**src/rtl/serial_subtractor_pkg.sv**
```systemverilog
// rtl/serial_subtractor_pkg.sv - shared ALU constants, state enum and flag bit indices
//
// Purpose: common definitions for the bit-serial subtract path and the flags register.
//   state_e       : sequencer states of the serial subtractor
//   DEFAULT_WIDTH : default operand/result width
//   FLAG_*        : bit positions of Z, N, C(borrow), V in the flags register
package serial_subtractor_pkg;

    typedef enum logic [1:0] {
        ST_IDLE = 2'd0,
        ST_RUN  = 2'd1,
        ST_DONE = 2'd2
    } state_e;

    localparam int DEFAULT_WIDTH = 8;

    localparam int FLAG_Z = 0;
    localparam int FLAG_N = 1;
    localparam int FLAG_C = 2;
    localparam int FLAG_V = 3;
    localparam int FLAG_W = 4;

endpackage

```
**src/rtl/full_subtractor.sv**
```systemverilog
// rtl/full_subtractor.sv - single-bit combinational full subtractor cell
//
// Purpose: computes one bit of a - b - bin.
// Ports:
//   a, b, bin : minuend bit, subtrahend bit, incoming borrow
//   d         : difference bit
//   bout      : outgoing borrow
module full_subtractor (
    input  logic a,
    input  logic b,
    input  logic bin,
    output logic d,
    output logic bout
);

    assign d    = a ^ b ^ bin;
    assign bout = (~a & b) | (~(a ^ b) & bin);

endmodule

```
**src/rtl/serial_subtractor.sv**
```systemverilog
// rtl/serial_subtractor.sv - bit-serial subtractor computing a - b - borrow_in over WIDTH cycles
//
// Purpose: one full-subtractor cell per clock, LSB first, with a registered borrow.
// Ports:
//   clk, rst_n             : clock (rising edge), asynchronous active-low reset
//   start                  : request, sampled only in IDLE
//   a, b, borrow_in        : operands, captured on the accepting edge
//   busy                   : high while bits are being processed
//   done                   : one-cycle pulse after result/flags are committed
//   result, borrow_out     : difference and final borrow, held until next done
//   zero, negative, overflow : status flags for the flags register
module serial_subtractor
    import serial_subtractor_pkg::*;
#(
    parameter int WIDTH = DEFAULT_WIDTH,
    parameter int CNT_W = $clog2(WIDTH)
) (
    input  logic             clk,
    input  logic             rst_n,
    input  logic             start,
    input  logic [WIDTH-1:0] a,
    input  logic [WIDTH-1:0] b,
    input  logic             borrow_in,
    output logic             busy,
    output logic             done,
    output logic [WIDTH-1:0] result,
    output logic             borrow_out,
    output logic             zero,
    output logic             negative,
    output logic             overflow
);

    localparam logic [CNT_W-1:0] LAST_CNT = CNT_W'(WIDTH - 1);

    state_e             state_q, state_d;
    logic [WIDTH-1:0]   a_sh_q, a_sh_d;
    logic [WIDTH-1:0]   b_sh_q, b_sh_d;
    // Only WIDTH-1 bits are stored: the final bit comes straight from the cell
    // on the committing edge.
    logic [WIDTH-2:0]   diff_sh_q, diff_sh_d;
    logic               brw_q, brw_d;
    logic [CNT_W-1:0]   cnt_q, cnt_d;
    logic               a_msb_q, a_msb_d;
    logic               b_msb_q, b_msb_d;
    logic [WIDTH-1:0]   result_q, result_d;
    logic [FLAG_W-1:0]  flags_q, flags_d;

    logic               cell_d;
    logic               cell_bout;
    logic [WIDTH-1:0]   diff_full;

    full_subtractor u_cell (
        .a    (a_sh_q[0]),
        .b    (b_sh_q[0]),
        .bin  (brw_q),
        .d    (cell_d),
        .bout (cell_bout)
    );

    assign diff_full = {cell_d, diff_sh_q};

    always_comb begin
        state_d   = state_q;
        a_sh_d    = a_sh_q;
        b_sh_d    = b_sh_q;
        diff_sh_d = diff_sh_q;
        brw_d     = brw_q;
        cnt_d     = cnt_q;
        a_msb_d   = a_msb_q;
        b_msb_d   = b_msb_q;
        result_d  = result_q;
        flags_d   = flags_q;

        case (state_q)
            ST_IDLE: begin
                if (start) begin
                    a_sh_d  = a;
                    b_sh_d  = b;
                    brw_d   = borrow_in;
                    cnt_d   = '0;
                    a_msb_d = a[WIDTH-1];
                    b_msb_d = b[WIDTH-1];
                    state_d = ST_RUN;
                end
            end
            ST_RUN: begin
                a_sh_d    = {1'b0, a_sh_q[WIDTH-1:1]};
                b_sh_d    = {1'b0, b_sh_q[WIDTH-1:1]};
                diff_sh_d = diff_full[WIDTH-1:1];
                brw_d     = cell_bout;
                cnt_d     = cnt_q + CNT_W'(1);
                if (cnt_q == LAST_CNT) begin
                    result_d        = diff_full;
                    flags_d[FLAG_Z] = (diff_full == '0);
                    flags_d[FLAG_N] = diff_full[WIDTH-1];
                    flags_d[FLAG_C] = cell_bout;
                    // Signed overflow of a - b uses the latched operand signs;
                    // the initial borrow does not enter the definition.
                    flags_d[FLAG_V] = (a_msb_q != b_msb_q) && (diff_full[WIDTH-1] != a_msb_q);
                    state_d         = ST_DONE;
                end
            end
            ST_DONE: begin
                state_d = ST_IDLE;
            end
            default: begin
                state_d = ST_IDLE;
            end
        endcase
    end

    always_ff @(posedge clk or negedge rst_n) begin
        if (!rst_n) begin
            state_q   <= ST_IDLE;
            a_sh_q    <= '0;
            b_sh_q    <= '0;
            diff_sh_q <= '0;
            brw_q     <= 1'b0;
            cnt_q     <= '0;
            a_msb_q   <= 1'b0;
            b_msb_q   <= 1'b0;
            result_q  <= '0;
            flags_q   <= '0;
        end else begin
            state_q   <= state_d;
            a_sh_q    <= a_sh_d;
            b_sh_q    <= b_sh_d;
            diff_sh_q <= diff_sh_d;
            brw_q     <= brw_d;
            cnt_q     <= cnt_d;
            a_msb_q   <= a_msb_d;
            b_msb_q   <= b_msb_d;
            result_q  <= result_d;
            flags_q   <= flags_d;
        end
    end

    assign busy       = (state_q == ST_RUN);
    assign done       = (state_q == ST_DONE);
    assign result     = result_q;
    assign zero       = flags_q[FLAG_Z];
    assign negative   = flags_q[FLAG_N];
    assign borrow_out = flags_q[FLAG_C];
    assign overflow   = flags_q[FLAG_V];

endmodule

```
**config.mk**
```make
export PLATFORM = ihp-sg13g2
export DESIGN_NAME = serial_subtractor
export DESIGN_NICKNAME = d
export VERILOG_FILES = /design/src/rtl/serial_subtractor_pkg.sv /design/src/rtl/full_subtractor.sv /design/src/rtl/serial_subtractor.sv
export SDC_FILE = /design/constraint.sdc
export NUM_CORES = 1
export LEC_CHECK = 0
export BUFFER_PORTS_ARGS = -buffer_cell sg13g2_buf_2
export CORE_UTILIZATION = 30
export DETAILED_ROUTE_END_ITERATION = 6
export GPL_TIMING_DRIVEN = 1
export SLEW_MARGIN = 0
export SYNTH_ARGS = -nofsm -noshare
export SYNTH_HDL_FRONTEND = slang
export SYNTH_HIERARCHICAL = 1
export SYNTH_SLANG_ARGS = --single-unit
```
**constraint.sdc**
```tcl
create_clock -name clk -period 1.3 [get_ports clk]
set_input_delay 0.065 -clock clk [delete_from_list [all_inputs] [get_ports clk]]
set_output_delay 0.065 -clock clk [all_outputs]
set_load 0.01 [all_outputs]
```
Word-level counts from Yosys, hierarchy flattened
Index checks and enable logic that the tools add are counted.
{"block": "totals", "regBits": 43, "input_bits": 20, "out_inout_bits": 14, "word_cells": 44}
{"block": "classes", "add_sub_neg": 1, "eq_ne": 7, "n_mux": 11, "n_bitwise": 7, "reduce_logical": 8}
{"cell": "$pmux W8 S2", "count": 2}
{"cell": "$mux W8", "count": 2}
{"cell": "$logic_not A8 Y1", "count": 1}
{"cell": "$reduce_and A2 Y1", "count": 4}
{"cell": "$pmux W3 S2", "count": 1}
{"cell": "$mux W2", "count": 2}
{"cell": "$pmux W2 S2", "count": 1}
{"cell": "$add A3 B1 Y3 const B", "count": 1}
{"cell": "$eq A3 B3 Y1 const B", "count": 1}
{"cell": "$mux W3", "count": 1}
{"cell": "$and A1 B1 Y1", "count": 2}
{"cell": "$eq A2 B1 Y1 const B", "count": 1}
{"cell": "$eq A2 B2 Y1 const B", "count": 1}
{"cell": "$logic_not A2 Y1", "count": 1}
{"cell": "$ne A1 B1 Y1", "count": 2}
{"cell": "$ne A2 B1 Y1 const B", "count": 1}
{"cell": "$ne A2 B2 Y1 const B", "count": 1}
{"cell": "$not A1 Y1", "count": 2}
{"cell": "$pmux W1 S2", "count": 1}
{"cell": "$reduce_bool A2 Y1", "count": 1}
{"cell": "$xor A1 B1 Y1", "count": 2}
{"cell": "$logic_and A1 B1 Y1", "count": 1}
{"cell": "$mux W1", "count": 1}
{"cell": "$or A1 B1 Y1", "count": 1}

Depth between registers and ports, before layout
Gate-level depths: netlist of run 1.
{"block": "depth", "depth_word": 5, "mapped_depth": 6, "mapped_depth_nobuf": 5}

By module
The synthesis of run 1 kept the hierarchy.
{"mod": "serial_subtractor", "n_inst": 1, "cells_each": 136, "area_each_um2": 3427.3, "seq_area_each_um2": 2057.5}
{"mod": "full_subtractor", "n_inst": 1, "cells_each": 5, "area_each_um2": 52.6, "seq_area_each_um2": 0.0}

Least setup slack after synthesis of run 1
No wires, ideal clock.
{"block": "synth_timing", "path_type": "register -> register", "start": "register state_q[1]", "end": "register flags_q[1]", "setup_ps": 122, "t_arrival_ps": 847, "required_ps": 1178, "path_slack_ps": 331, "path_stages_with_launch": 7, "n_path_buf": 3, "synth_period_minus_slack_ps": 969, "cell_sequence": "dfrbpq_1 > buf_8 > nand2b_1 > buf_4 > nor3_2 > buf_8 > mux2_1"}
{"block": "synth_via", "elab_chain_len": 2}
{"item": "start: declaration", "line_no": "serial_subtractor.sv:35", "text": "state_e state_q, state_d;"}
{"item": "start signal: assignment", "line_no": "serial_subtractor.sv:125", "text": "state_q <= state_d;"}
{"item": "$eq A2 B1 Y1", "line_no": "serial_subtractor.sv:74", "text": "case (state_q)"}
{"item": "$reduce_and A2 Y1 (no line)"}
{"item": "end signal: assignment", "line_no": "serial_subtractor.sv:134", "text": "flags_q <= flags_d;"}
{"item": "end: declaration", "line_no": "serial_subtractor.sv:46", "text": "logic [FLAG_W-1:0] flags_q, flags_d;"}
No other way between the ends.
A chain may end at the register's enable or synchronous reset.

Worst setup path after layout of run 1
{"block": "layout_timing", "start": "register state_q[0]", "end": "register a_sh_q[5]"}
{"block": "layout_via", "elab_chain_len": 3, "elab_cells_between_ends": 6, "cone_classes": "eq/ne: 2; mux: 1; reduce/logical: 3"}
{"item": "$eq A2 B1 Y1 / $logic_not A2 Y1 (equally long branches)", "line_no": "serial_subtractor.sv:74"}
{"item": "$reduce_bool A2 Y1 (no line) / $ne A2 B2 Y1 (equally long branches)"}
{"item": "$reduce_and A2 Y1 (no line)"}
{"item": "end signal: assignment", "line_no": "serial_subtractor.sv:126", "text": "a_sh_q <= a_sh_d;"}
{"item": "end: declaration", "line_no": "serial_subtractor.sv:36", "text": "logic [WIDTH-1:0] a_sh_q, a_sh_d;"}
Parallel ways exist; a longest one is shown, timed or not.

==> out/qor.yml, run 1 <==
status:
  outcome: "complete, no violations"
worst_setup_path:
  critical_path.startpoint: "state_q[0]"
  worstRegToRegCells: 4
  critPathKind: "reg -> reg"
  crit-reg2reg-launch: "state_q[0]"
  reg2reg_slack_ns: 0.21
  cp-start-kind: "flip-flop"
  critPathMaxFanout: 8
  crit_path_end_kind: "flip-flop"
  cp.required_ns: 1.42
  crit_end: "a_sh_q[5]"
  reg2reg_to: "a_sh_q[5]"
  arrival_ns: 1.20
synthesis:
  synth_seq_cells: 42
  syn_area_um2: 3480
  synth_nets: 161
  syn-instance-count: 141
  seq_area_frac_synth_pct: 59.1
  avgSynthCellArea_um2: 24.7
  yosysWarnings: 4
  synth_cell_types: 21
route:
  wl_per_cell_um: 26.9
  drt-pass1-iter-count: 4
  drc: 0
  ant_nets: 0
  drt-total-wl_mm: 5.35
  drt-initial-drc-count: 47
  num_vias: 1148
  vias_per_cell: 5.77
pwr:
  p_leak_uw: 0.482
  power_uw: 4770
  powerDensity_nw_per_um2: 1210
  ir_worst_vdd_mv: 9.27
global_route:
  antenna_found_initial: 0
  grt_pass1_vias: 1281
  grt_max_degree: 9
  grt_pass1_wl_mm: 8.37
  gr-total-overflow: 0
  grt_use_total_pct: 3.99
clocking:
  ctsResizeCount: 0
  tritoncts: "done"
  clock_latency_ns: 0.23
  cts_buffers: 9
  holdBufCountCts: 0
  cts_max_level: 3
  cts.path.max_buffers: 2
  cts_root_buf: "buf_4"
  cts_sinks: 42
  cts_setup_buffers: 0
  path_clk_slew_ns: 0.04
layout:
  antennaDiodeCount: 0
  area_growth_pct: 13.7
  nNetsFinal: 215
  final_cell_count_no_fill: 199
  final_cell_mix: "mux2_1 (52), dfrbpq_1 (42), buf_2 (36)"
  drive_gt1_share_pct: 23.1
  layout_commonest_cell: "mux2_1"
floorplan:
  die_area_um2: 20400
  ios: 34
  start_util_pct: 30.7
  die_width_um: 143
  n_tap_cell: 0
  fp.coreArea_um2: 11300
  placementRows: 28
  die_y_um: 143
timing:
  finalMaxSlewViolations: 0
  fin_tns_setup_ns: 0
  finalCriticalPeriod_ns: 1.09
  drv_fanout: 0
  max-slew-margin-rel_pct: 90.9
  fin_skew_ns: 0.00493
  fmax_mhz: 922
  final_hold_viol_count: 0
  finalCritPeriodShare_pct: 83.5
  worst_pin_slew_ns: 0.228
  setup_violations: 0
  rsz0062_at_grt: "no"
hold_path:
  hp-class: "in -> reg"
place:
  post-dp-hpwl_mm: 4.16
  io_buffer_count: 33
  dp.cells: 184
  gp_congestion: 0.473
run:
  cap_violations: 0
final cells by class:
type / instances / area (um2)
Timing Repair Buffer: 51 / 435
Sequential cell: 42 / 2060
Multi-Input combinational cell: 87 / 1280
Inverter: 4 / 21.8
Clock buffer: 9 / 131
Fill cell: 711 / 7370
Clock inverter: 6 / 32.7
per-stage QoR:
step	hold slack [ns]	setup slack, ns	utilization (%)	instance area (um2)
floorplan	0.162	0.331	-	3480
global placement	0.270	0.208	33.5	3790
detailed placement	0.268	0.219	33.5	3790
CTS	0.0229	0.203	34.9	3960
global route	0.00121	0.110	34.9	3960
finish	0.0339	0.215	34.9	3960
Yosys cell counts:
library cell / number / area share [%]
nor4_1: 2 / 0.63
and2_1: 2 / 0.52
nor2_1: 3 / 0.63
nor2b_1: 4 / 1.0
mux2_1: 52 / 27
a22oi_1: 2 / 0.62
buf_4: 4 / 1.7
nand2b_1: 2 / 0.52
nand4_1: 1 / 0.31
or2_1: 2 / 0.52
buf_8: 2 / 1.4
nor3_2: 1 / 0.47
nand3b_1: 1 / 0.36
inv_1: 4 / 0.63
a21oi_1: 1 / 0.26
xnor2_1: 2 / 0.83
nand2_1: 4 / 0.83
dfrbpq_1: 42 / 59
o21ai_1: 8 / 2.1
buf_1: 1 / 0.21
buf_2: 1 / 0.26
how the worst min path moves through the flow:
stage / startpoint / to / slack [ns] / cells after the start
final: a[7] / a_msb_q / 0.03 / 2
after global routing: a[7] / a_msb_q / 0.001 / 2
after CTS: a[7] / a_msb_q / 0.02 / 2
after detailed placement: a[7] / a_msb_q / 0.27 / 2
after global placement: b[7] / b_msb_q / 0.27 / 2
after floorplan: rst_n / a_msb_q / 0.16 / 0
registers in the layout, summed over array words and instances, names as in the netlist:
name,flops
a_sh_q,8
flags_q,4
b_sh_q,8
result,7
state_q,2
diff_sh_q,7
brw_q,1
cnt_q,3
a_msb_q,1
b_msb_q,1
per-layer routing:
layer	track usage, %	wire length (um)
Metal2	9.48	2770
Metal3	6.77	2530
Metal4	0	56
Metal5	0	0
power breakdown:
part	switching (uW)	internal, uW
clock	284	268
sequential	261	2570
combinational	512	876
total	1060	3710
critical path: stages (launching register included):
cell and delay, ns:
dfrbpq_1 0.23, nor2_1 0.14, or2_1 0.17, buf_1 0.23
mux2_1 0.21
cell families after synthesis:
family | after synthesis | share of synthesized area, %
compound gates | 11 | 2.97
xor+xnor | 2 | 0.834
buf+inv | 12 | 4.12
flops | 42 | 59.1
mux | 52 | 27.1
simple gates | 22 | 5.84
Note: power is estimated with default switching activity, not from simulation.
==> run 2, diff against run 1 <==
==> constraint.sdc (replaced) <==
create_clock -name clk -period 1.1 [get_ports clk]
set_input_delay 0.055 -clock clk [delete_from_list [all_inputs] [get_ports clk]]
set_output_delay 0.055 -clock clk [all_outputs]
set_load 0.01 [all_outputs]
==> run 2 against run 1 <==
Compared with the run above:
- flip-flop and latch count did not move
- register-to-register slack got worse by 0.10 ns
- worst hold slack is essentially flat
- via count rose by 0.35%
- clock skew increased by 0.0019 ns
- combinational power is 24% higher
- setup slack got worse by 0.10 ns
- global-route usage shrank 0.090 points
- total power is 20% higher
- fmax is 9.8% higher
- die area unchanged
- clock power up 21%
==> out/qor.yml, run 2 (synthesis results as in run 1) <==
status:
  outcome: "complete, no violations"  # unchanged
worst_setup_path:
  cp-start-kind: "flip-flop"  # unchanged
  critPathKind: "reg -> reg"  # unchanged
  worstRegToRegCells: 5  # was 4
  arrival_ns: 1.10  # was 1.20 ns
  critPathMaxStageDelay_ns: 0.23  # about the same
  cp_common_cell: "xnor2_1"
  critPathMaxFanout: 5  # was 8
  slowest_stage: "xnor2_1"  # was dfrbpq_1
  path_cells: "xnor2_1 -> xnor2_1 -> nand3b_1 -> o21ai_1 -> mux2_1"  # was nor2_1 -> or2_1 -> buf_1 -> mux2_1
  crit-reg2reg-launch: "b_sh_q[0]"  # was state_q[0]
  reg2reg_slack_ns: 0.11  # was 0.21 ns
  critical_path.startpoint: "b_sh_q[0]"  # was state_q[0]
  reg2reg_to: "flags_q[3]"  # was a_sh_q[5]
  crit_path_end_kind: "flip-flop"  # unchanged
  crit_end: "flags_q[3]"  # was a_sh_q[5]
  cp.required_ns: 1.21  # was 1.42 ns
timing:
  max-slew-margin-rel_pct: 90.6  # was 90.9%
  drv_fanout: 0  # unchanged
  finalCriticalPeriod_ns: 0.989  # was 1.09 ns
  fin_tns_setup_ns: 0  # unchanged
  holdWs_ns: 0.0339  # about the same
  finalMaxSlewViolations: 0  # unchanged
  setup_violations: 0  # unchanged
  fin_skew_ns: 0.00686  # was 0.00493 ns
  setup_ws_ns: 0.111  # was 0.215 ns
  fmax_mhz: 1010  # was 922 MHz
  worst_pin_slew_ns: 0.236  # was 0.228 ns
  final_hold_viol_count: 0  # unchanged
  rsz0062_at_grt: "no"  # unchanged
  finalCritPeriodShare_pct: 89.9  # was 83.5%
clocking:
  cts_root_buf: "buf_4"  # unchanged
  cts_sinks: 42  # unchanged
  path_clk_slew_ns: 0.04  # about the same
  cts.path.max_buffers: 2  # unchanged
  clock_latency_ns: 0.23  # about the same
  cts_buffers: 9  # unchanged
  cts_max_level: 3  # unchanged
  tritoncts: "done"  # unchanged
run:
  cap_violations: 0  # unchanged
layout:
  final_cell_mix: "mux2_1 (52), dfrbpq_1 (42), buf_2 (37)"  # was mux2_1 (52), dfrbpq_1 (42), buf_2 (36)
  multiInputGateArea_um2: 1290  # was 1280 um2
  nNetsFinal: 219  # was 215
  drive_gt1_share_pct: 23.6  # was 23.1%
  layout_commonest_cell: "mux2_1"  # unchanged
  fillCellCount: 715  # was 711
  reg_top3: "a_sh_q: 8 flops, b_sh_q: 8 flops"  # unchanged
  final_cell_count_no_fill: 203  # was 199
  antennaDiodeCount: 0  # unchanged
  register_area_um2: 2060  # unchanged
  area_growth_pct: 14.9  # was 13.7%
floorplan:
  n_tap_cell: 0  # unchanged
  die_width_um: 143  # unchanged
  ios: 34  # unchanged
  die_y_um: 143  # unchanged
  die_area_um2: 20400  # unchanged
  start_util_pct: 30.7  # unchanged
  fp.coreArea_um2: 11300  # unchanged
  placementRows: 28  # unchanged
hold_path:
  hp-class: "in -> reg"  # unchanged
  worstHoldStart: "a[7]"  # unchanged
global_route:
  grt_pass1_wl_mm: 8.23  # was 8.37 mm
  grt_pass1_vias: 1341  # was 1281
  grt_use_total_pct: 3.90  # was 3.99%
  gr-total-overflow: 0  # unchanged
  grt_max_degree: 9  # unchanged
  antenna_found_initial: 0  # unchanged
place:
  gp_congestion: 0.472  # was 0.473
  detailedPlace.worstSlack_ns: 0.122  # was 0.219 ns
  post-dp-hpwl_mm: 4.13  # was 4.16 mm
  dp.cells: 186  # was 184
  io_buffer_count: 33  # unchanged
pwr:
  power_uw: 5710  # was 4770 uW
  powerDensity_nw_per_um2: 1430  # was 1210 nW/um2
  ir_worst_vdd_mv: 8.54  # was 9.27 mV
  p_leak_uw: 0.478  # was 0.482 uW
route:
  num_vias: 1152  # was 1148
  drt-total-wl_mm: 5.47  # was 5.35 mm
  drc: 0  # unchanged
  vias_per_cell: 5.67  # was 5.77
  ant_nets: 0  # unchanged
  drt-pass1-iter-count: 4  # unchanged
  wl_per_cell_um: 27.0  # was 26.9 um
  drt-initial-drc-count: 26  # was 47
==> run 2: cell count changes in the layout (fill, tap and decap cells not counted) <==
cell / before / now
nor4_1: 2 / 1
buf_1: 15 / 18
nor4_2: 0 / 1
buf_2: 36 / 37
==> run 2: metal layers <==
metal   wire length [um]  GRT usage [%]  vias up
Metal1                 -              -      649
Metal2              2770           8.45      497
Metal3              2670           7.25        6
Metal4                41              0        0
Metal5                 0              0        -
==> run 2: what timing repair did <==
action	CTS	global route
setup buffers	0	2
hold buffers	0	0
resized for setup	0	1
setup endpoints to repair	0	1
==> run 2: how the worst min path moves through the flow <==
stage | endpoint | cells past startpoint
after detailed placement | b_msb_q | 2
after global routing | a_msb_q | 2
final | a_msb_q | 2
after CTS | b_msb_q | 2
after floorplan | a_msb_q | 0
after global placement | b_msb_q | 2
==> run 2: per-stage QoR <==
| step | util [%] | area, um2 |
|---|---|---|
| 2_1_floorplan | - | 3480 |
| 6_report | 35.3 | 4000 |
| 4_1_cts | 35.1 | 3970 |
| 3_5_place_dp | 33.6 | 3810 |
| 5_1_grt | 35.3 | 4000 |
| 3_3_place_gp | 33.6 | 3810 |
==> run 2: worst max-delay path: cells and delay by family (launching register included) <==
kind            cells  cell delay [ns]
flops               1             0.22
mux                 1             0.11
simple gates        1             0.13
xor+xnor            2             0.35
compound gates      1             0.06
==> run 2: report_power, final <==
part,switching [uW],internal (uW)
Sequential,292,3040
Clock,350,317
Combinational,639,1080
==> run 2: final cells by class <==
type	count	area share [%]
clock buffer	9	3.27
clock inverter	6	0.817
inverter	4	0.544
multi-input combinational	87	32.3
sequential	42	51.5
timing repair buffer	55	11.7
==> run 3, diff against run 2 <==
--- a/config.mk
+++ b/config.mk
@@ -6,9 +6,10 @@
 export NUM_CORES = 1
 export LEC_CHECK = 0
 export BUFFER_PORTS_ARGS = -buffer_cell sg13g2_buf_2
-export CORE_UTILIZATION = 30
+export CORE_UTILIZATION = 55
 export DETAILED_ROUTE_END_ITERATION = 6
 export GPL_TIMING_DRIVEN = 1
+export PLACE_DENSITY = 0.8
 export SLEW_MARGIN = 0
 export SYNTH_ARGS = -nofsm -noshare
 export SYNTH_HDL_FRONTEND = slang
==> run 3 against run 2 <==
Compared with the run above:
- clock power shrank 3.3%
- core utilization grew 31 points
- register-to-register slack lost 0.02 ns
- combinational power grew 2%
- non-clock buffer count shrank 1
- fmax shrank 2.3%
- critical path depth is the same
- via count grew 7.6%
- critical endpoint is now flags_q[0]
- highest routed layer unchanged
==> out/qor.yml, run 3 (synthesis results as in run 1) <==
clocking:
  cts_root_buf: "buf_4"  # unchanged
  cts.path.max_buffers: 2  # unchanged
  cts_buffers: 9  # unchanged
  cts_sinks: 42  # unchanged
  path_clk_slew_ns: 0.04  # about the same
  clock_latency_ns: 0.22  # was 0.23 ns
  tritoncts: "done"  # unchanged
  cts_max_level: 3  # unchanged
timing:
  finalCriticalPeriod_ns: 1.01  # was 0.989 ns
  setup_violations: 0  # unchanged
  setup_ws_ns: 0.0883  # was 0.111 ns
  max-slew-margin-rel_pct: 90.9  # was 90.6%
  final_hold_viol_count: 0  # unchanged
  worst_pin_slew_ns: 0.228  # was 0.236 ns
  drv_fanout: 0  # unchanged
  fin_skew_ns: 0.00373  # was 0.00686 ns
  finalCritPeriodShare_pct: 92.0  # was 89.9%
  finalMaxSlewViolations: 0  # unchanged
  fmax_mhz: 988  # was 1010 MHz
route:
  drt-pass1-iter-count: 4  # unchanged
  drc: 0  # unchanged
  ant_nets: 0  # unchanged
  drt-total-wl_mm: 5.27  # was 5.47 mm
  wl_per_cell_um: 26.1  # was 27.0 um
  drt-initial-drc-count: 87  # was 26
  vias_per_cell: 6.14  # was 5.67
  num_vias: 1240  # was 1152
global_route:
  grt_pass1_vias: 1334  # was 1341
  antenna_found_initial: 0  # unchanged
  grt_max_degree: 9  # unchanged
  grt_pass1_wl_mm: 8.47  # was 8.23 mm
  grt_use_total_pct: 6.07  # was 3.90%
  gr-total-overflow: 0  # unchanged
hold_path:
  hp-class: "in -> reg"  # unchanged
  worstHoldStart: "b[7]"  # was a[7]
  hold-path-endpoint: "b_msb_q"  # was a_msb_q
  min_path_cells: 2  # unchanged
worst_setup_path:
  critPathMaxFanout: 5  # unchanged
  crit_path_end_kind: "flip-flop"  # unchanged
  worstRegToRegCells: 5  # unchanged
  reg2reg_slack_ns: 0.09  # was 0.11 ns
  cp.required_ns: 1.21  # about the same
  crit-reg2reg-launch: "b_sh_q[0]"  # unchanged
  cp-start-kind: "flip-flop"  # unchanged
  arrival_ns: 1.12  # was 1.10 ns
  path_cells: "xnor2_1 -> xnor2_1 -> nor4_1 -> and2_1 -> mux2_1"  # was xnor2_1 -> xnor2_1 -> nand3b_1 -> o21ai_1 -> mux2_1
  critPathMaxStageDelay_ns: 0.22  # was 0.23 ns
  critPathKind: "reg -> reg"  # unchanged
  reg2reg_to: "flags_q[0]"  # was flags_q[3]
  slowest_stage: "dfrbpq_1"  # was xnor2_1
  cp_common_cell: "xnor2_1"  # unchanged
floorplan:
  placementRows: 20  # was 28
  die_width_um: 115  # was 143 um
  die_area_um2: 13100  # was 20400 um2
  fp.coreArea_um2: 5990  # was 11300 um2
  start_util_pct: 58.1  # was 30.7%
  ios: 34  # unchanged
  n_tap_cell: 0  # unchanged
  die_y_um: 115  # was 143 um
place:
  post-dp-hpwl_mm: 4.10  # was 4.13 mm
  detailedPlace.worstSlack_ns: 0.0950  # was 0.122 ns
  gp_congestion: 0.469  # was 0.472
  io_buffer_count: 33  # unchanged
  dpl-instance-area_um2: 3810  # about the same
layout:
  stdcell_area_um2: 3990  # was 4000 um2
  layout_commonest_cell: "mux2_1"  # unchanged
  nNetsFinal: 218  # was 219
  multiInputGateArea_um2: 1280  # was 1290 um2
  final_cell_mix: "mux2_1 (52), dfrbpq_1 (42), buf_2 (36)"  # was mux2_1 (52), dfrbpq_1 (42), buf_2 (37)
  register_area_um2: 2060  # unchanged
  area_growth_pct: 14.8  # was 14.9%
  fillCellCount: 274  # was 715
  reg_top3: "a_sh_q: 8 flops, b_sh_q: 8 flops"  # unchanged
  post-route-util_pct: 66.7  # was 35.3%
  antennaDiodeCount: 0  # unchanged
  drive_gt1_share_pct: 23.8  # was 23.6%
pwr:
  power_uw: 5740  # was 5710 uW
  p_leak_uw: 0.152  # was 0.478 uW
  ir_worst_vdd_mv: 9.34  # was 8.54 mV
  powerDensity_nw_per_um2: 1440  # was 1430 nW/um2
status:
  outcome: "complete, no violations"  # unchanged
run:
  cap_violations: 0  # unchanged
[run 3: cell types whose count changed in the layout (fill, tap and decap cells not counted)]
cell and change:
buf_1 -2, buf_2 -1, buf_4 +2, nor4_1 +1, nor4_2 -1
[run 3: per-stage QoR]
step	hold slack, ns	TNS [ns]	cells
detailed placement	0.268	0	184
CTS	0.0314	0	199
global placement	0.259	0	184
floorplan	0.152	0	141
global route	0.0142	-0.00361	202
finish	0.0428	0	202
[run 3: how the worst max path moves through the flow]
stage,from,to,slack (ns),depth (start not counted)
floorplan,state_q[1],flags_q[1],0.13,6
global route,b_sh_q[0],flags_q[0],-0.004,5
finish,b_sh_q[0],flags_q[0],0.09,5
global placement,b_sh_q[0],flags_q[0],0.12,5
detailed placement,b_sh_q[0],flags_q[0],0.09,5
CTS,b_sh_q[0],flags_q[0],0.08,5
[run 3: worst max-delay path: cells and delay by family (launching register included)]
family	cells	cell delay (ns)
flops	1	0.22
simple gates	2	0.30
xor+xnor	2	0.29
mux	1	0.08
[run 3: cell type report]
class / count / share of cell area (%)
multi-input cells: 87 / 32.0
repair buffers: 54 / 11.8
flip-flops and latches: 42 / 51.5
clock inverters: 6 / 0.818
inverters: 4 / 0.545
clock buffers: 9 / 3.27
[run 3: timing repair]
action                                  in CTS  in global routing
setup buffers                                0                  3
hold buffers                                 0                  0
resized for setup                            0                  0
endpoints found under the setup margin       0                  1
[run 3: where the power goes]
part | internal, uW | switching [uW]
combinational | 1100 | 651
sequential | 3040 | 305
clock | 316 | 328
[run 3: metal layers]
metal | track usage [%] | wire length, um | up-vias | share of wire [%]
Metal1 | - | - | 650 | -
Metal2 | 15.8 | 2870 | 566 | 55
Metal3 | 9.12 | 2270 | 24 | 43
Metal4 | 0.147 | 126 | 0 | 2.4
Metal5 | 0 | 0 | - | 0
